--- src/rtl/deser_capture.sv ---
// deser_capture: multi-lane deserialiser with auto/flush frame capture.
// Shifts LANES bits per qualified beat into a WIDTH-bit shift register.
// A frame is captured after WIDTH/LANES beats, or early on flush. It is
// presented in a holding register with a valid/ready handshake. A frame
// that completes while the holding register is still occupied is dropped,
// and the sticky overrun flag is set.
//
// Ports:
//   clk        in   clock, rising edge
//   reset_n    in   synchronous active-low reset
//   shift_en   in   shift_in carries one beat this cycle
//   shift_in   in   LANES-bit beat data
//   flush      in   capture the current partial frame
//   out_ready  in   downstream accepts the held frame
//   clear_ovr  in   clears the overrun flag
//   data_out   out  held frame
//   out_valid  out  data_out holds an unconsumed frame
//   out_beats  out  number of beats in the held frame (1..DEPTH)
//   overrun    out  sticky: at least one frame was dropped
module deser_capture #(
  parameter int unsigned WIDTH     = 512,
  parameter int unsigned LANES     = 1,
  parameter int unsigned MSB_FIRST = 1
) (
  input  logic                                clk,
  input  logic                                reset_n,
  input  logic                                shift_en,
  input  logic [LANES-1:0]                    shift_in,
  input  logic                                flush,
  input  logic                                out_ready,
  input  logic                                clear_ovr,
  output logic [WIDTH-1:0]                    data_out,
  output logic                                out_valid,
  output logic [$clog2(WIDTH/LANES+1)-1:0]    out_beats,
  output logic                                overrun
);

  localparam int unsigned DEPTH = WIDTH / LANES;
  localparam int unsigned CW    = $clog2(DEPTH + 1);

  logic [WIDTH-1:0] sr_q, sr_d;
  logic [CW-1:0]    cnt_q, cnt_d;
  logic [WIDTH-1:0] data_q, data_d;
  logic [CW-1:0]    beats_q, beats_d;
  logic             valid_q, valid_d;
  logic             ovr_q, ovr_d;

  logic [WIDTH-1:0] sr_shift;
  logic [WIDTH-1:0] sr_next;
  logic [CW-1:0]    beats_cap;
  logic             auto_done;
  logic             flush_done;
  logic             complete;
  logic             slot_free;
  logic             pop;

  // Shift direction; a single-beat frame is just the incoming beat
  generate
    if (DEPTH == 1) begin : g_single
      assign sr_shift = shift_in;
    end else if (MSB_FIRST != 0) begin : g_msb
      assign sr_shift = {sr_q[WIDTH-LANES-1:0], shift_in};
    end else begin : g_lsb
      assign sr_shift = {shift_in, sr_q[WIDTH-1:LANES]};
    end
  endgenerate

  // Capture sees the register as it will be after this cycle's beat
  assign sr_next    = shift_en ? sr_shift : sr_q;
  assign beats_cap  = cnt_q + CW'(shift_en);
  assign auto_done  = shift_en && (cnt_q == CW'(DEPTH - 1));
  assign flush_done = flush && ((cnt_q != '0) || shift_en);
  assign complete   = auto_done || flush_done;
  assign pop        = valid_q && out_ready;
  assign slot_free  = !valid_q || out_ready;

  // Next-state: shifting, frame capture, handshake and overrun tracking
  always_comb begin
    sr_d    = sr_q;
    cnt_d   = cnt_q;
    data_d  = data_q;
    beats_d = beats_q;
    valid_d = valid_q;
    ovr_d   = ovr_q;

    if (shift_en) begin
      sr_d  = sr_shift;
      cnt_d = cnt_q + CW'(1);
    end

    // Clear first so a simultaneous drop below wins
    if (clear_ovr) begin
      ovr_d = 1'b0;
    end

    if (complete) begin
      sr_d  = '0;
      cnt_d = '0;
      if (slot_free) begin
        data_d  = sr_next;
        beats_d = beats_cap;
        valid_d = 1'b1;
      end else begin
        ovr_d = 1'b1;
      end
    end else if (pop) begin
      valid_d = 1'b0;
    end
  end

  // State registers
  always_ff @(posedge clk) begin
    if (!reset_n) begin
      sr_q    <= '0;
      cnt_q   <= '0;
      data_q  <= '0;
      beats_q <= '0;
      valid_q <= 1'b0;
      ovr_q   <= 1'b0;
    end else begin
      sr_q    <= sr_d;
      cnt_q   <= cnt_d;
      data_q  <= data_d;
      beats_q <= beats_d;
      valid_q <= valid_d;
      ovr_q   <= ovr_d;
    end
  end

  assign data_out  = data_q;
  assign out_valid = valid_q;
  assign out_beats = beats_q;
  assign overrun   = ovr_q;

endmodule

--- config.mk ---
export PLATFORM = asap7
export DESIGN_NAME = deser_capture
export DESIGN_NICKNAME = d
export VERILOG_FILES = /design/src/rtl/deser_capture.sv
export SDC_FILE = /design/constraint.sdc
export NUM_CORES = 2
export LEC_CHECK = 0
export BUFFER_PORTS_ARGS = -buffer_cell BUFx2_ASAP7_75t_R
export CAP_MARGIN = 30
export CORE_ASPECT_RATIO = 0.7
export CORE_MARGIN = 1.5
export CORE_UTILIZATION = 54
export CORNER = TC
export DETAILED_ROUTE_END_ITERATION = 8
export PLACE_DENSITY = 0.87
export SYNTH_ARGS = -nofsm -noshare
export SYNTH_HDL_FRONTEND = slang
export SYNTH_SLANG_ARGS = --single-unit
--- constraint.sdc ---
# times in ps, capacitances in fF
create_clock -name clk -period 317 [get_ports clk]
set_clock_uncertainty 10 [all_clocks]
set_input_delay 31.7 -clock clk [delete_from_list [all_inputs] [get_ports clk]]
set_output_delay 31.7 -clock clk [all_outputs]
set_load 10 [all_outputs]
* After elaboration in Yosys (flattened, before gate mapping)
Cells that the tools add are included.
Operators by class: bitwise operators 1, mux-type cells 7, add/subtract/negate cells 2, reduce and logical (&&, ||, !) cells 12, divide/modulo/power cells 0, eq/ne operators 2, order comparisons 0, shift-type cells 0, multiply operators 0
Operator list (count):
- $mux W512 | 1
- $add A10 B1 Y10 | 1
- $add A10 B1 Y10 const B | 1
- $eq A10 B9 Y1 const B | 1
- $reduce_bool A10 Y1 | 1
- $mux W1 | 6
- $reduce_and A2 Y1 | 2
- $logic_and A1 B1 Y1 | 3
- $logic_or A1 B1 Y1 | 3
- $ne A2 B1 Y1 const B | 1
- $reduce_bool A2 Y1 | 1
- $reduce_or A2 Y1 | 1
- $logic_not A1 Y1 | 1
- $not A1 Y1 | 1
Word-level totals: bits in read-only memories 0, word-level logic and storage cells 30, bits in writable memories 0, memories kept 0, output and inout bits 524, register bits 1046, latch bits 0

* Depth between registers and ports, before layout
depth in word-level cells 6, mapped depth 10

* Worst setup path after synthesis
No wires, ideal clock.
path kind register -> register, start point reg cnt_q[2], end point reg data_q[421] (netlist: data_out[421]), library setup time 19.8 ps, cell stages (with the launch flop) 10, path slack -48.3 ps, arrival 335.5 ps, cells stage by stage DFFHQNx1 > OR4x1 > OR5x1 > BUFx3 > OR3x1 > BUFx6f > NAND2x2 > BUFx3 > BUFx3 > AO21x1
Between the ends: longest elaborated chain between the ends 5
RTL lines:
- start, declared | RTL line 42 | logic [CW-1:0] cnt_q, cnt_d;
- start signal, assigned | RTL line 122 | cnt_q <= cnt_d;
- $reduce_bool A10 Y1 | RTL line 72 | assign flush_done = flush && ((cnt_q != '0) || shift_en);
- $logic_or A1 B1 Y1 | RTL line 72
- $logic_and A1 B1 Y1 | RTL line 72
- $logic_or A1 B1 Y1 (*) | RTL line 73 | assign complete = auto_done || flush_done;
- $reduce_and A2 Y1 (no line) (*)
- end signal, assigned | RTL line 123 | data_q <= data_d;
- end, declared | RTL line 43 | logic [WIDTH-1:0] data_q, data_d;
Mark *: on every way between the ends. The rest lies on a longest branch, timed or not. A chain may end at the register's enable or synchronous reset.

==> results.ini <==
[setup_path]
cp-start-kind=input port
path_cells=BUFx2 -> BUFx2 -> BUFx8 -> BUFx24 -> BUFx24 -> OA211x2 -> AO21x1
cp_data_required_time_ps=401
startpoint=reset_n
crit_type=in2reg
critPathBufInv=5
cp_slowest_cell=OA211x2
max_stage_delay_ps=151
endpoint=data_out[134]
cp.depth=7
worstReg2RegEnd=data_out[49]
cp_max_fo=212
r2r_start=cnt_q[5]
crit_path_end_kind=flop
worst_r2r_path_depth=7
r2r_slack_ps=-50
crit_arrival_ps=601
cpLargestDelayFamily=compound AO/OA/AOI/OAI gates

[floorplanning]
ios=531
core_area_sq_mm=0.00120
num_rows=107
die_h_microns=32.2
floorplan.die_area_sq_mm=0.00144
die_w_microns=44.7
start_util=0.547

[timing]
fin_crit_sh=1.63
fin_ws_ps=-201
setup_viol=1026
worst_pin_slew_ps=542
relSlewSlack=-0.694
slew_violations=139
fin_tns_setup_ps=-42685
min_period_ps=518
hold_viol_final=0
rsz0062_at_grt=yes
whs_ps=26.2
max_freq_mhz=1930

[clocking]
tritoncts=built
cts_made_buffers=52
htreeDepth=2
clk_pin_slew_ps=18
clk_path_buf_depth=3
clock_latency_ps=105
clock_tree.root_cell=BUFx8
cts_sinks=1046

[cells_and_area]
layout_commonest_cell=DFFHQNx1
num_antenna_cells=0
fin_area_sq_um=726
area_growth_pct=10.2
stdcell_count=5837
drive_above_1_share=0.343
final_cell_mix=DFFHQNx1 (1,046), INVx1 (1,038), OA211x2 (1,023)
nets=5541

[logic_synthesis]
postSynthCellCount=5239
synthesis.nets=5246
ys_seq_elements=1046
ys_warn_count=1
ys_seq_area_frac=0.463
syn_area_per_cell_sq_um=0.126
synth_cell_types=26
syn_area_sq_um=659

[placement]
dp.cells=5688
hpwl_microns=9790
place_area_sq_um=690
post-place-ws_ps=-39.6
port_buffers=530
place_congestion=0.574

[run_status]
violations=slew limit, setup timing
run_status=finished with violations

[drt]
drc=0
wl_m2_microns=4800
ant_nets=0
drtPass1Iterations=6
wl_m4_microns=1940
wirelength_microns=14700
drt_iter0_markers=2006
dr_wl_m3_microns=7330
num_vias=48479
post_drt_via_cell_ratio=8.31
wire_per_inst_microns=2.51

[global_routing]
grt.total_usage=0.115
grt_max_degree=286
grt_pass1_vias=42155
grt.overflow.total=0
grt_pass1_wl_microns=22200

[power_and_ir_drop]
p_clk_frac=0.313
p_switching_w=0.00247
sw_frac_of_total=0.288
powerDensity_mw_per_mm2=11800
pwr-share-comb=0.187
irDropWorstVdd_v=0.00575
internal_power_w=0.00611
leakage_nw=709
seq_power_share=0.500

[worst_hold_path]
hold_class=in2reg

[flow_run]
max_cap_violations=0

-- registers in the layout, summed over array words and instances (netlist names) --
signal     count
out_valid      1
cnt_q         10
sr_q         512
out_beats     10
overrun        1
data_out     512
-- Yosys cell counts (all sizes together) --
cell | number | share of area
AND2 | 18 | 0.0024
AND3 | 7 | 0.00093
AND4 | 521 | 0.081
AND5 | 1 | 0.00018
AO21 | 522 | 0.069
AO32 | 1 | 0.00018
BUF | 518 | 0.059
DFFHQN | 1046 | 0.46
INV | 1039 | 0.069
NAND2 | 512 | 0.068
NOR2 | 3 | 0.00040
OA21 | 4 | 0.00062
OA211 | 1023 | 0.18
OAI21 | 2 | 0.00035
OAI22 | 1 | 0.00022
OR2 | 5 | 0.00066
OR3 | 3 | 0.00040
OR4 | 3 | 0.00046
OR5 | 2 | 0.00035
XNOR2 | 2 | 0.00049
XOR2 | 6 | 0.0015
-- area by class of cell --
| cell class | count | area (sq um) |
|---|---|---|
| Fill cell | 5243 | 479 |
| Clock buffer | 78 | 20.0 |
| Sequential cell | 1046 | 305 |
| Timing Repair Buffer | 759 | 76.2 |
| Inverter | 1039 | 45.5 |
| Tap cell | 268 | 7.81 |
| Multi-Input combinational cell | 2636 | 269 |
| Clock inverter | 11 | 1.87 |
-- metrics by stage --
step | power (W) | util
global placement | 0.00594 | 0.573
finish | 0.00858 | 0.603
global route | 0.00875 | 0.603
detailed placement | 0.00596 | 0.573
floorplan | 0.00571 | -
CTS | 0.00856 | 0.599
-- cell families (layout without fill, tap and decap cells) --
logic type,Yosys count,count (layout),synth area share
xor gates and xnor gates,8,8,0.00195
DFF,1046,1046,0.463
AOI/OAI and AO/OA,1553,1553,0.252
buffers and inverters,1557,1887,0.128
and+or+nand+nor,1075,1075,0.155
-- power groups by stage --
stage,Clock [W],Sequential [W],Combinational [W]
floorplan,0,0.00442,0.00129
global placement,0,0.00443,0.00151
detailed placement,0,0.00443,0.00153
CTS,0.00269,0.00430,0.00158
global route,0.00280,0.00429,0.00166
finish,0.00269,0.00429,0.00160
-- worst register-to-register path: cells and delay by family (launching register included) --
family,cells,stage delay [ps]
simple gates,4,169
buf+inv,2,76
flops,1,55
compound gates,1,39
-- metal layers --
metal	track usage	share of wire	vias to the layer above
M7	0	0	-
M6	0.00170	0.0014	2
M5	0.0262	0.040	18
M4	0.0339	0.13	579
M3	0.239	0.50	3717
M2	0.260	0.33	25734
M1	-	-	18429
-- worst min path at each step --
stage,startpoint,end,slack (ps),cells past startpoint
after floorplan,clear_ovr,overrun,37,2
after global placement,clear_ovr,overrun,55,3
after detailed placement,clear_ovr,overrun,55,3
after CTS,clear_ovr,overrun,14,8
after global routing,flush,cnt_q[8],20,7
final,clear_ovr,overrun,26,8
-- what timing repair did --
| action | 4_1_cts | 5_1_grt |
|---|---|---|
| hold buffers | 20 | 0 |
| setup buffers | 9 | 7 |
| pin swaps | 18 | 31 |
| cloned | 14 | 9 |
| endpoints found under the hold margin | 34 | 0 |
| resized for setup | 75 | 40 |
| setup endpoints to repair | 1021 | 1034 |
Note: power is estimated with default switching activity, not from simulation.
